==> src/rtl/cpu_ctrl_pkg.sv <==
// Shared encodings for the CPU control FSM: opcodes, state numbers and ALU op codes.
package cpu_ctrl_pkg;

  typedef enum logic [2:0] {
    OP_LD   = 3'b000,
    OP_MV   = 3'b001,
    OP_ADD  = 3'b010,
    OP_SUB  = 3'b011,
    OP_XOR  = 3'b100,
    OP_LDPC = 3'b101,
    OP_BR   = 3'b110,
    OP_ILL  = 3'b111
  } opcode_e;

  typedef enum logic [3:0] {
    ST_IDLE   = 4'd0,
    ST_DECODE = 4'd1,
    ST_LOAD   = 4'd2,
    ST_MOV    = 4'd3,
    ST_LDPC   = 4'd4,
    ST_BRANCH = 4'd5,
    ST_ALU    = 4'd6
  } state_e;

  typedef enum logic [1:0] {
    ALU_ADD = 2'b00,
    ALU_SUB = 2'b01,
    ALU_XOR = 2'b10
  } alu_op_e;

endpackage

==> src/rtl/ctrl_step_counter.sv <==
// Step counter for the multi-cycle ALU sequence; clear wins over enable.
module ctrl_step_counter #(
  parameter int STEPS = 3
) (
  input  logic       clock,
  input  logic       resetn,
  input  logic       clr,
  input  logic       en,
  output logic [2:0] count,
  output logic       last
);

  localparam logic [2:0] LAST_IDX = 3'(STEPS - 1);

  always_ff @(posedge clock) begin
    if (!resetn)  count <= '0;
    else if (clr) count <= '0;
    else if (en)  count <= count + 3'd1;
  end

  assign last = (count == LAST_IDX);

endmodule

==> src/rtl/cpu_ctrl_fsm.sv <==
// CPU control FSM: captures an instruction, decodes it and sequences datapath enables.
module cpu_ctrl_fsm
  import cpu_ctrl_pkg::*;
#(
  parameter int INSTR_W   = 16,
  parameter int ALU_STEPS = 3,
  parameter bit MEM_WAIT  = 1'b1
) (
  input  logic               clock,
  input  logic               resetn,
  input  logic               new_instr,
  input  logic [INSTR_W-1:0] instr,
  input  logic               mem_ready,
  output logic [INSTR_W-1:0] ir,
  output logic [3:0]         state,
  output logic [2:0]         alu_step,
  output logic [1:0]         alu_op,
  output logic               mem_req,
  output logic               ld_en,
  output logic               mv_en,
  output logic               alu_a_en,
  output logic               alu_g_en,
  output logic               alu_wb_en,
  output logic               pc_ld_en,
  output logic               br_en,
  output logic               busy,
  output logic               done,
  output logic               illegal
);

  localparam logic [2:0] G_STEP  = 3'(ALU_STEPS - 2);
  localparam logic [2:0] WB_STEP = 3'(ALU_STEPS - 1);

  state_e     state_q;
  logic [2:0] step;
  logic [2:0] step_nxt;
  logic       step_last;
  logic       mem_go;
  logic       done_q;
  opcode_e    dec_op;

  ctrl_step_counter #(.STEPS(ALU_STEPS)) u_step (
    .clock  (clock),
    .resetn (resetn),
    .clr    ((state_q != ST_ALU) || step_last),
    .en     (state_q == ST_ALU),
    .count  (step),
    .last   (step_last)
  );

  assign dec_op   = opcode_e'(ir[INSTR_W-1 -: 3]);
  assign step_nxt = step + 3'd1;
  assign mem_go   = MEM_WAIT ? mem_ready : 1'b1;

  // Outputs are registered with the state they belong to, so each branch
  // loads the enables of the state it is entering.
  always_ff @(posedge clock) begin
    if (!resetn) begin
      state_q   <= ST_IDLE;
      ir        <= '0;
      alu_op    <= ALU_ADD;
      mem_req   <= 1'b0;
      mv_en     <= 1'b0;
      alu_a_en  <= 1'b0;
      alu_g_en  <= 1'b0;
      alu_wb_en <= 1'b0;
      pc_ld_en  <= 1'b0;
      br_en     <= 1'b0;
      done_q    <= 1'b0;
      illegal   <= 1'b0;
    end else begin
      // NOTE: non-blocking assignments throughout, so these defaults and the
      // overrides below all resolve against the pre-edge state.
      mem_req   <= 1'b0;
      mv_en     <= 1'b0;
      alu_a_en  <= 1'b0;
      alu_g_en  <= 1'b0;
      alu_wb_en <= 1'b0;
      pc_ld_en  <= 1'b0;
      br_en     <= 1'b0;
      done_q    <= 1'b0;
      illegal   <= 1'b0;
      case (state_q)
        ST_IDLE: begin
          if (new_instr) begin
            ir      <= instr;
            state_q <= ST_DECODE;
            illegal <= (opcode_e'(instr[INSTR_W-1 -: 3]) == OP_ILL);
          end
        end
        ST_DECODE: begin
          case (dec_op)
            OP_LD:   begin state_q <= ST_LOAD;   mem_req  <= 1'b1; end
            OP_MV:   begin state_q <= ST_MOV;    mv_en    <= 1'b1; done_q <= 1'b1; end
            OP_LDPC: begin state_q <= ST_LDPC;   pc_ld_en <= 1'b1; done_q <= 1'b1; end
            OP_BR:   begin state_q <= ST_BRANCH; br_en    <= 1'b1; done_q <= 1'b1; end
            OP_ADD, OP_SUB, OP_XOR: begin
              state_q  <= ST_ALU;
              alu_op   <= (dec_op == OP_ADD) ? ALU_ADD :
                          (dec_op == OP_SUB) ? ALU_SUB : ALU_XOR;
              alu_a_en <= 1'b1;
              alu_g_en <= (ALU_STEPS == 2);
            end
            default: state_q <= ST_IDLE;
          endcase
        end
        ST_LOAD: begin
          if (mem_go) begin
            state_q <= ST_IDLE;
          end else begin
            mem_req <= 1'b1;
          end
        end
        ST_ALU: begin
          if (step_last) begin
            state_q <= ST_IDLE;
          end else begin
            alu_g_en  <= (step_nxt == G_STEP);
            alu_wb_en <= (step_nxt == WB_STEP);
            done_q    <= (step_nxt == WB_STEP);
          end
        end
        default: state_q <= ST_IDLE;
      endcase
    end
  end

  // Load completion follows mem_ready within the same cycle.
  assign ld_en    = (state_q == ST_LOAD) && mem_go;
  assign done     = done_q || ld_en;
  assign busy     = (state_q != ST_IDLE);
  assign state    = state_q;
  assign alu_step = step;

endmodule
==> config.mk <==
export PLATFORM = asap7
export DESIGN_NAME = cpu_ctrl_fsm
export DESIGN_NICKNAME = d
export VERILOG_FILES = /design/src/rtl/cpu_ctrl_pkg.sv /design/src/rtl/ctrl_step_counter.sv /design/src/rtl/cpu_ctrl_fsm.sv
export SDC_FILE = /design/constraint.sdc
export NUM_CORES = 1
export LEC_CHECK = 0
export BUFFER_PORTS_ARGS = -buffer_cell BUFx2_ASAP7_75t_R
export CAP_MARGIN = 20
export CORE_MARGIN = 1
export CORE_UTILIZATION = 34
export CORNER = TC
export DETAILED_ROUTE_END_ITERATION = 8
export PLACE_DENSITY = 0.66
export SYNTH_ARGS = -nofsm -noshare
export SYNTH_HDL_FRONTEND = slang
export SYNTH_SLANG_ARGS = --single-unit
==> constraint.sdc <==
# times in ps, capacitances in fF
create_clock -name clock -period 520 [get_ports clock]
set_input_delay 104 -clock clock [delete_from_list [all_inputs] [get_ports clock]]
set_output_delay 104 -clock clock [all_outputs]
set_load 5 [all_outputs]
==> results.py, run 1 <==
metrics = {
    "sta": {
        "hold_viol": 0,
        "max-slew-margin-rel_pct": 55.2,
        "skew_ps": 3.66,
        "slew_violations": 0,
        "finalSetupTns_ps": 0,
        "setup_viol": 0,
        "post-route-min-period_ps": 378,
        "max_clock_freq_ghz": 2.65,
        "finalWorstSetupSlack_ps": 142,
        "max_slew.worst_pin.slew_ps": 143,
        "rsz0062_at_grt": "false",
        "period_share_pct": 72.7,
    },
    "final_layout": {
        "syn_to_final_growth_pct": 25.1,
        "fillers": 301,
        "final_area_sq_um": 26.1,
        "drive_gt1_share_pct": 46.8,
        "layout.nets": 237,
        "fin_util_pct": 44.3,
        "instances_no_fill": 274,
        "num_antenna_cells": 0,
    },
    "cts": {
        "ctsHoldBuffers": 0,
        "cts_max_path_buffers": 2,
        "cts_root_buf": "BUFx2",
        "post-cts-setup-buffers": 0,
        "cts_sinks": 33,
        "cts_tree": "done",
        "numCtsBuffers": 5,
        "h-tree-depth": 2,
        "postCtsResizedCells": 0,
        "worst_skew_pair.late_latency_ps": 50,
        "clk_pin_slew_ps": 30,
    },
    "global_route": {
        "overflow": 0,
        "grt_use_total_pct": 5.42,
        "grt_pass1_wl_um": 675,
        "grt_pass1_vias": 1536,
        "grt_max_degree": 33,
    },
    "setup_path": {
        "worst-setup-path-type": "reg2out",
        "worstPathBufferInverterCount": 2,
        "cp_slowest_cell": "AND3x1",
        "crit_fanout": 18,
        "cp-end-kind": "output pin",
        "cp-start-kind": "flop",
        "slowest_delay_ps": 87,
        "critPathLaunch": "state[1]$_SDFFE_PN0P_",
        "crit_chain": "AND3x1 > INVx2 > BUFx2",
        "required_ps": 416,
        "reg2reg_slack_ps": 222,
        "worstPathArrival_ps": 274,
        "crit_family": "simple AND/OR/NAND/NOR gates",
        "regToRegStartpoint": "state[1]$_SDFFE_PN0P_",
    },
    "drt": {
        "viasPerCell": 5.74,
        "wl_m4_um": 53,
        "vias": 1573,
        "wl_m2_um": 158,
        "drt-total-wl_um": 409,
        "post-route-drc-count": 0,
        "wl_per_cell_um": 1.49,
        "antenna_left": 0,
        "drt_iter0_drc": 19,
        "drtPass1Iterations": 3,
        "m3WireLength_um": 178,
    },
    "floorplanning": {
        "coreArea_sq_um": 58.8,
        "die_w_um": 9.83,
        "dieArea_sq_um": 96.6,
        "pin_count": 56,
        "initial_core_util_pct": 35.4,
        "rows": 28,
        "fp.dieH_um": 9.83,
    },
    "yosys": {
        "synth-seq-cells": 33,
        "synth_top_cell_area_share_pct": 46.2,
        "synth_nets": 187,
        "ys_seq_area_share_pct": 46.2,
        "syn_area_sq_um": 20.8,
        "synth-async-reset-ratio_pct": 0,
        "synth_top_area_cell": "DFFHQNx1",
        "avgSynthCellArea_sq_um": 0.125,
        "syn_inst": 167,
        "synth-main-ff-cell": "DFFHQNx1",
        "synth_cell_type_count": 24,
        "synth_commonest_cells": "DFFHQNx1 (33), INVx1 (33), OA211x2 (19)",
        "synthTopCellsByArea": "DFFHQNx1 (46%), OA211x2 (11%), AO21x1 (7.6%)",
        "ys.warnings.count": 1,
    },
    "flow_run": {
        "drv_cap": 0,
    },
    "hold_path": {
        "min_path_type": "reg2reg",
        "hp-start": "u_step.count[0]$_SDFFE_PP0P_",
    },
    "power": {
        "power-per-cell-area_nw_per_um2": 8470,
        "vdd_drop_max_mv": 1.70,
        "leakage_nw": 22.5,
    },
    "place": {
        "globalplace.congestion": 0.540,
        "place_inst": 266,
        "port_buffers": 54,
        "dpl_worst_slack_ps": 203,
        "placed_area_sq_um": 25.5,
        "dp_hpwl_um": 305,
    },
    "outcome": {
        "status": "completed",
    },
}
-- layout by cell type, fill, tap and decap left out, drive strengths merged, types with 2 or more instances in the layout --
master / instances
AO32: 3
INV: 38
AND4: 3
DFFHQN: 33
NOR2: 2
AND2: 9
AND5: 4
OA211: 19
BUF: 62
AND3: 12
OR3: 4
NAND2: 3
OA21: 3
AO21: 18
-- state kept, by name, indices dropped and copies added (netlist names) --
| signal | count |
|---|---|
| alu_a_en | 1 |
| alu_g_en | 1 |
| alu_op | 2 |
| alu_wb_en | 1 |
| br_en | 1 |
| done_q | 1 |
| illegal | 1 |
| ir | 16 |
| mem_req | 1 |
| mv_en | 1 |
| pc_ld_en | 1 |
| state | 3 |
| u_step.count | 3 |
-- worst register-to-register path, stage delays in order, from the launching register on --
cell and delay [ps]:
DFFHQNx1 79, AND3x1 88, NAND2x2 56, INVx1 21
AND5x1 42
-- power breakdown --
group / switching [mW] / internal, mW / leakage [nW] / total (mW)
clock: 0.0245 / 0.0154 / 0.546 / 0.0399
combinational: 0.0477 / 0.0357 / 14.6 / 0.0835
sequential: 0.00717 / 0.0901 / 7.36 / 0.0973
total: 0.0793 / 0.141 / 22.5 / 0.221
-- routing by layer --
metal	track usage [%]	part of all wire (%)
M7	0	0
M6	0	0
M5	2.21	4.4
M4	3.70	13
M3	9.61	44
M2	11.3	39
-- cell families (layout without fill, tap and decap cells) --
kind of cell           count (synthesis)  after routing  synth area share (%)
AO/OA/AOI/OAI                         44             44                  22.4
XOR/XNOR                               1              1                 0.770
buffers and inverters                 49            100                  12.9
flip-flops                            33             33                  46.2
other                                  1              1                 0.210
AND/OR/NAND/NOR                       39             39                  17.6
-- path summary, 6_finish.rpt --
kind / to / depth (start not counted)
worst min-delay path: u_step.count[0]$_SDFFE_PP0P_ / 1
worst max-delay path: busy / 3
worst max register to register: illegal$_SDFF_PN0_ / 4
worst min register to register: u_step.count[0]$_SDFFE_PP0P_ / 1
-- stage by stage --
stage / hold slack, ps / power (mW)
2_1_floorplan: 63.0 / 0.171
3_3_place_gp: 67.2 / 0.185
3_5_place_dp: 67.1 / 0.185
4_1_cts: 66.9 / 0.222
5_1_grt: 68.3 / 0.228
6_report: 66.6 / 0.221
-- cell type report --
type | count | area [sq um] | area share (%)
inverters | 38 | 1.75 | 6.72
multi-input cells | 84 | 8.49 | 32.6
clock buffers | 8 | 0.583 | 2.24
flip-flops and latches | 33 | 9.62 | 36.9
repair buffers | 54 | 3.94 | 15.1
tie cells | 1 | 0.0437 | 0.168
well taps | 56 | 1.63 | 6.27
Power figures use the tool's default switching activity.
==> run 2, diff against run 1 <==
==> constraint.sdc (replaced) <==
# times in ps, capacitances in fF
create_clock -name clock -period 377 [get_ports clock]
set_input_delay 75.4 -clock clock [delete_from_list [all_inputs] [get_ports clock]]
set_output_delay 75.4 -clock clock [all_outputs]
set_load 5 [all_outputs]
==> results.py, run 2 (same netlist as run 1, synthesis figures left out) <==
metrics = {
    "outcome": {
        "status": "completed",
    },
    "sta": {
        "setup_viol": 0,
        "skew_ps": 3.41,
        "max_slew.worst_pin.slew_ps": 95.4,
        "period_share_pct": 81.5,
        "post-route-min-period_ps": 307,
        "finalSetupTns_ps": 0,
        "rsz0062_at_grt": "false",
        "finalWorstSetupSlack_ps": 69.7,
        "hold_viol": 0,
        "max_clock_freq_ghz": 3.25,
        "max-slew-margin-rel_pct": 70.2,
        "slew_violations": 0,
    },
    "place": {
        "globalplace.congestion": 0.526,
        "dp_hpwl_um": 298,
        "place_inst": 267,
        "dpl_worst_slack_ps": 127,
        "placed_area_sq_um": 25.6,
        "port_buffers": 54,
    },
    "drt": {
        "drtPass1Iterations": 4,
        "post-route-drc-count": 0,
        "vias": 1577,
        "antenna_left": 0,
        "wl_per_cell_um": 1.49,
        "drt_iter0_drc": 37,
        "viasPerCell": 5.76,
        "drt-total-wl_um": 407,
    },
    "final_layout": {
        "final_common_cell": "BUFx2",
        "fin_util_pct": 44.4,
        "drive_gt1_share_pct": 46.8,
        "num_antenna_cells": 0,
        "top_register": "ir",
        "layout.nets": 238,
        "most-common-layout-cells": "BUFx2 (60), INVx1 (33), DFFHQNx1 (33), OA211x2 (19), AO21x1 (18)",
        "syn_to_final_growth_pct": 25.3,
        "largest_reg_flops": 16,
        "instances_no_fill": 274,
        "fillers": 319,
        "final_area_sq_um": 26.1,
    },
    "power": {
        "power_frac_seq_pct": 44.0,
        "p_sw_uw": 109,
        "p_sw_share_pct": 35.9,
        "vdd_drop_max_mv": 1.90,
        "power-per-cell-area_nw_per_um2": 11700,
        "combPwrFrac_pct": 38.2,
        "leakage_nw": 22.6,
        "p_int_uw": 196,
        "power.clock.fraction_pct": 17.8,
    },
    "setup_path": {
        "crit_family": "flip-flops",
        "cp-start-kind": "flop",
        "required_ps": 302,
        "cp-end-kind": "output pin",
        "cp_slowest_cell": "DFFHQNx1",
        "rr_worst_depth": 4,
        "rr_endpoint": "illegal$_SDFF_PN0_",
        "worstPathArrival_ps": 232,
        "crit_chain": "AND3x1 > INVx2 > BUFx2",
        "critPathLaunch": "state[1]$_SDFFE_PN0P_",
        "slowest_delay_ps": 79,
        "worst-setup-path-type": "reg2out",
        "reg2reg_slack_ps": 133,
        "regToRegStartpoint": "state[1]$_SDFFE_PN0P_",
        "crit_fanout": 7,
        "worstPathBufferInverterCount": 2,
    },
    "floorplanning": {
        "rows": 28,
        "dieArea_sq_um": 96.6,
        "fp.dieH_um": 9.83,
        "initial_core_util_pct": 35.4,
        "coreArea_sq_um": 58.8,
        "die_w_um": 9.83,
        "pin_count": 56,
    },
    "hold_path": {
        "min_path_type": "in2reg",
        "min_to": "illegal$_SDFF_PN0_",
        "hold-path-cell-count": 2,
        "hp-start": "instr[13]",
    },
    "cts": {
        "clk_pin_slew_ps": 30,
        "cts_sinks": 33,
        "h-tree-depth": 2,
        "post-cts-setup-buffers": 0,
        "postCtsResizedCells": 0,
        "ctsHoldBuffers": 0,
        "cts_tree": "done",
        "cts_root_buf": "BUFx2",
        "worst_skew_pair.late_latency_ps": 50,
        "cts_max_path_buffers": 2,
        "numCtsBuffers": 5,
    },
    "global_route": {
        "grt_pass1_wl_um": 625,
        "grt_use_total_pct": 5.04,
        "grt_pass1_vias": 1477,
        "grt_max_degree": 33,
        "overflow": 0,
    },
    "flow_run": {
        "drv_cap": 0,
    },
}
-- run 2: final cells by class --
type | instances | area (sq um) | area share [%]
timing repair buffer | 55 | 4.02 | 15.4
tap | 56 | 1.63 | 6.25
sequential | 33 | 9.62 | 36.9
tie | 1 | 0.0437 | 0.168
inverter | 38 | 1.75 | 6.70
clock buffer | 7 | 0.554 | 2.12
multi-input combinational | 84 | 8.49 | 32.5
-- run 2: how the worst max path moves through the flow --
stage                            end  cells past startpoint
2_1_floorplan                   done                      3
5_1_grt                         busy                      3
3_5_place_dp   state[0]$_SDFFE_PN0P_                      5
4_1_cts                         busy                      3
3_3_place_gp   state[0]$_SDFFE_PN0P_                      5
6_report                        busy                      3
-- run 2: per-layer routing --
layer / vias to the layer above / wire, um / global-route usage, %
M4: 27 / 52 / 3.50
M5: 0 / 18 / 2.17
M1: 657 / - / -
M3: 106 / 168 / 8.74
M7: - / 0 / 0
M6: 0 / 0 / 0
M2: 787 / 168 / 10.6
-- run 2: metrics by stage --
| stage | hold slack (ps) | power (mW) |
|---|---|---|
| after detailed placement | 66.7 | 0.256 |
| final | 42.4 | 0.305 |
| after CTS | 41.0 | 0.307 |
| after global routing | 38.0 | 0.314 |
| after floorplan | 63.0 | 0.235 |
| after global placement | 67.5 | 0.256 |
-- run 2: power groups by stage --
stage                     clock (mW)  sequential, mW  combinational, mW
final                         0.0543           0.134              0.117
after global routing          0.0577           0.135              0.121
after CTS                     0.0547           0.134              0.118
after detailed placement           0           0.139              0.117
after global placement             0           0.139              0.117
after floorplan                    0           0.135              0.100
==> run 3, diff against run 2 <==
--- a/config.mk
+++ b/config.mk
@@ -5,13 +5,14 @@
 export SDC_FILE = /design/constraint.sdc
 export NUM_CORES = 1
 export LEC_CHECK = 0
+export ABC_AREA = 1
 export BUFFER_PORTS_ARGS = -buffer_cell BUFx2_ASAP7_75t_R
 export CAP_MARGIN = 20
 export CORE_MARGIN = 1
 export CORE_UTILIZATION = 34
 export CORNER = TC
 export DETAILED_ROUTE_END_ITERATION = 8
-export PLACE_DENSITY = 0.66
+export PLACE_DENSITY = 0.65
 export SYNTH_ARGS = -nofsm -noshare
 export SYNTH_HDL_FRONTEND = slang
 export SYNTH_SLANG_ARGS = --single-unit
==> constraint.sdc (replaced) <==
# times in ps, capacitances in fF
create_clock -name clock -period 300 [get_ports clock]
set_input_delay 60 -clock clock [delete_from_list [all_inputs] [get_ports clock]]
set_output_delay 60 -clock clock [all_outputs]
set_load 5 [all_outputs]
==> results.py, run 3 <==
metrics = {
    "outcome": {
        "status": "completed",
    },
    "hold_path": {
        "hp-start": "instr[10]",
        "min_path_type": "in2reg",
        "min_to": "ir[10]$_SDFFE_PN0P_",
        "hold-path-cell-count": 2,
    },
    "yosys": {
        "synth_nets": 198,
        "synth_top_cell_area_share_pct": 42.8,
        "synth_commonest_cells": "INVx1 (37), DFFHQNx1 (33), OA21x2 (20)",
        "ys.warnings.count": 1,
        "synth_top_area_cell": "DFFHQNx1",
        "synthTopCellsByArea": "DFFHQNx1 (43%), AOI21x1 (9.9%), OA21x2 (9.1%)",
        "syn_inst": 178,
        "synth-main-ff-cell": "DFFHQNx1",
        "synth_cell_type_count": 28,
        "synth-seq-cells": 33,
        "avgSynthCellArea_sq_um": 0.126,
        "ys_seq_area_share_pct": 42.8,
        "yosysMostFrequentCell": "INVx1",
        "synth-async-reset-ratio_pct": 0,
        "syn_area_sq_um": 22.5,
    },
    "drt": {
        "antenna_left": 0,
        "drt-total-wl_um": 390,
        "drt_iter0_drc": 22,
        "vias": 1502,
        "post-route-drc-count": 0,
        "wl_per_cell_um": 1.32,
        "viasPerCell": 5.09,
        "drtPass1Iterations": 4,
    },
    "setup_path": {
        "reg2reg_slack_ps": 57,
        "rr_endpoint": "ir[7]$_SDFFE_PN0P_",
        "required_ps": 240,
        "cp-start-kind": "flop",
        "crit_fanout": 4,
        "regToRegStartpoint": "state[2]$_SDFFE_PN0P_",
        "worstPathArrival_ps": 229,
        "rr_worst_depth": 5,
        "worst-setup-path-type": "reg2out",
        "cp-end-kind": "output pin",
    },
    "final_layout": {
        "instances_no_fill": 295,
        "multi_input_area_sq_um": 10.0,
        "syn_to_final_growth_pct": 26.8,
        "final_area_sq_um": 28.5,
        "drive_gt1_share_pct": 43.9,
        "final_common_cell": "BUFx2",
        "fillers": 345,
        "layout.nets": 256,
        "seq_area_sq_um": 9.64,
        "top_register": "ir",
        "largest_reg_flops": 16,
        "num_antenna_cells": 0,
        "fin_util_pct": 44.9,
        "most-common-layout-cells": "BUFx2 (60), INVx1 (37), DFFHQNx1 (32), OA21x2 (20), AOI21x1 (19)",
    },
    "global_route": {
        "grt_pass1_wl_um": 642,
        "grt_use_total_pct": 5.09,
        "grt_max_degree": 26,
        "grt_pass1_vias": 1488,
        "overflow": 0,
    },
    "sta": {
        "slew_violations": 0,
        "hold_viol": 0,
        "setup_viol": 0,
        "finalSetupTns_ps": 0,
        "period_share_pct": 96.3,
        "finalWorstSetupSlack_ps": 11.2,
        "max-slew-margin-rel_pct": 73.3,
        "skew_ps": 4.90,
        "post-route-min-period_ps": 289,
        "max_clock_freq_ghz": 3.46,
        "rsz0062_at_grt": "false",
        "holdWs_ps": 26.9,
        "max_slew.worst_pin.slew_ps": 85.3,
    },
    "floorplanning": {
        "coreArea_sq_um": 63.4,
        "initial_core_util_pct": 35.4,
        "dieArea_sq_um": 103,
        "fp.dieH_um": 10.1,
        "die_w_um": 10.1,
        "rows": 29,
        "pin_count": 56,
    },
    "power": {
        "p_total_uw": 390,
        "power-per-cell-area_nw_per_um2": 13700,
        "leakage_nw": 24.9,
        "vdd_drop_max_mv": 2.48,
    },
    "cts": {
        "cts_max_path_buffers": 2,
        "cts_root_buf": "BUFx2",
        "cts_tree": "done",
        "clk_pin_slew_ps": 33,
        "ctsHoldBuffers": 0,
        "worst_skew_pair.late_latency_ps": 51,
        "cts_sinks": 33,
        "h-tree-depth": 2,
        "numCtsBuffers": 5,
    },
    "place": {
        "placed_area_sq_um": 27.6,
        "port_buffers": 54,
        "dpl_worst_slack_ps": 57.5,
        "place_inst": 285,
        "dp_hpwl_um": 313,
        "globalplace.congestion": 0.522,
    },
    "flow_run": {
        "drv_cap": 0,
    },
}
-- run 3: changes by cell type after synthesis, sizes merged, moves of 4 or more --
cell	previous run	this run
AOI21	0	19
OA211	19	0
OA21	3	20
AO21	18	5
NOR2	2	11
AND3	12	6
AND2	9	4
INV	38	43
NAND2	3	8
NAND3	0	4
OAI21	0	4
-- run 3: critical path, cell delays in order (launching register included) --
cell      delay [ps]
DFFHQNx2          82
NOR2x2            20
AND3x1            29
OR2x2             20
BUFx2             26
-- run 3: cells by family after synthesis --
family	after synthesis	synth area share [%]
flip-flops	33	42.8
other	1	0.195
buffers and inverters	51	12.6
AND/OR/NAND/NOR	43	20.0
XOR/XNOR	1	0.713
AO/OA/AOI/OAI	49	23.6
-- run 3: cell type report --
type	count	area share (%)
well taps	58	5.93
repair buffers	59	15.5
clock buffers	7	1.94
tie cells	1	0.153
clock inverters	1	0.256
multi-input cells	93	35.2
flip-flops and latches	33	33.8
inverters	43	7.16
-- run 3: how the worst max path moves through the flow --
stage,startpoint,endpoint,slack (ps),cells past startpoint
after floorplan,state[0]$_SDFFE_PN0P_,done,44,4
final,state[1]$_SDFFE_PN0P_,done,11,4
after global routing,state[1]$_SDFFE_PN0P_,done,0.9,4
after global placement,state[0]$_SDFFE_PN0P_,done,60,5
after detailed placement,state[0]$_SDFFE_PN0P_,done,57,5
after CTS,state[0]$_SDFFE_PN0P_,done,3,5
-- run 3: power by group --
part	total [mW]	leakage [nW]	switching, mW	internal [mW]
registers	0.172	7.41	0.0167	0.156
logic	0.147	16.8	0.0900	0.0565
clock network	0.0715	0.622	0.0438	0.0276
-- run 3: layer usage --
layer  up-vias  wire (um)  part of all wire [%]  global-route usage, %
M7           -          0                     0                      0
M2         722        148                    38                   9.97
M5           0         21                   5.4                   2.28
M1         669          -                     -                      -
M3          83        165                    42                   8.77
M4          28         54                    14                   4.26
M6           0          0                     0                      0
-- run 3: repair_timing --
| item | CTS | global route |
|---|---|---|
| setup endpoints to repair | 1 | 1 |
| setup buffers | 0 | 2 |
| pin swaps | 0 | 0 |
| cloned | 0 | 0 |
| resized for setup | 1 | 1 |
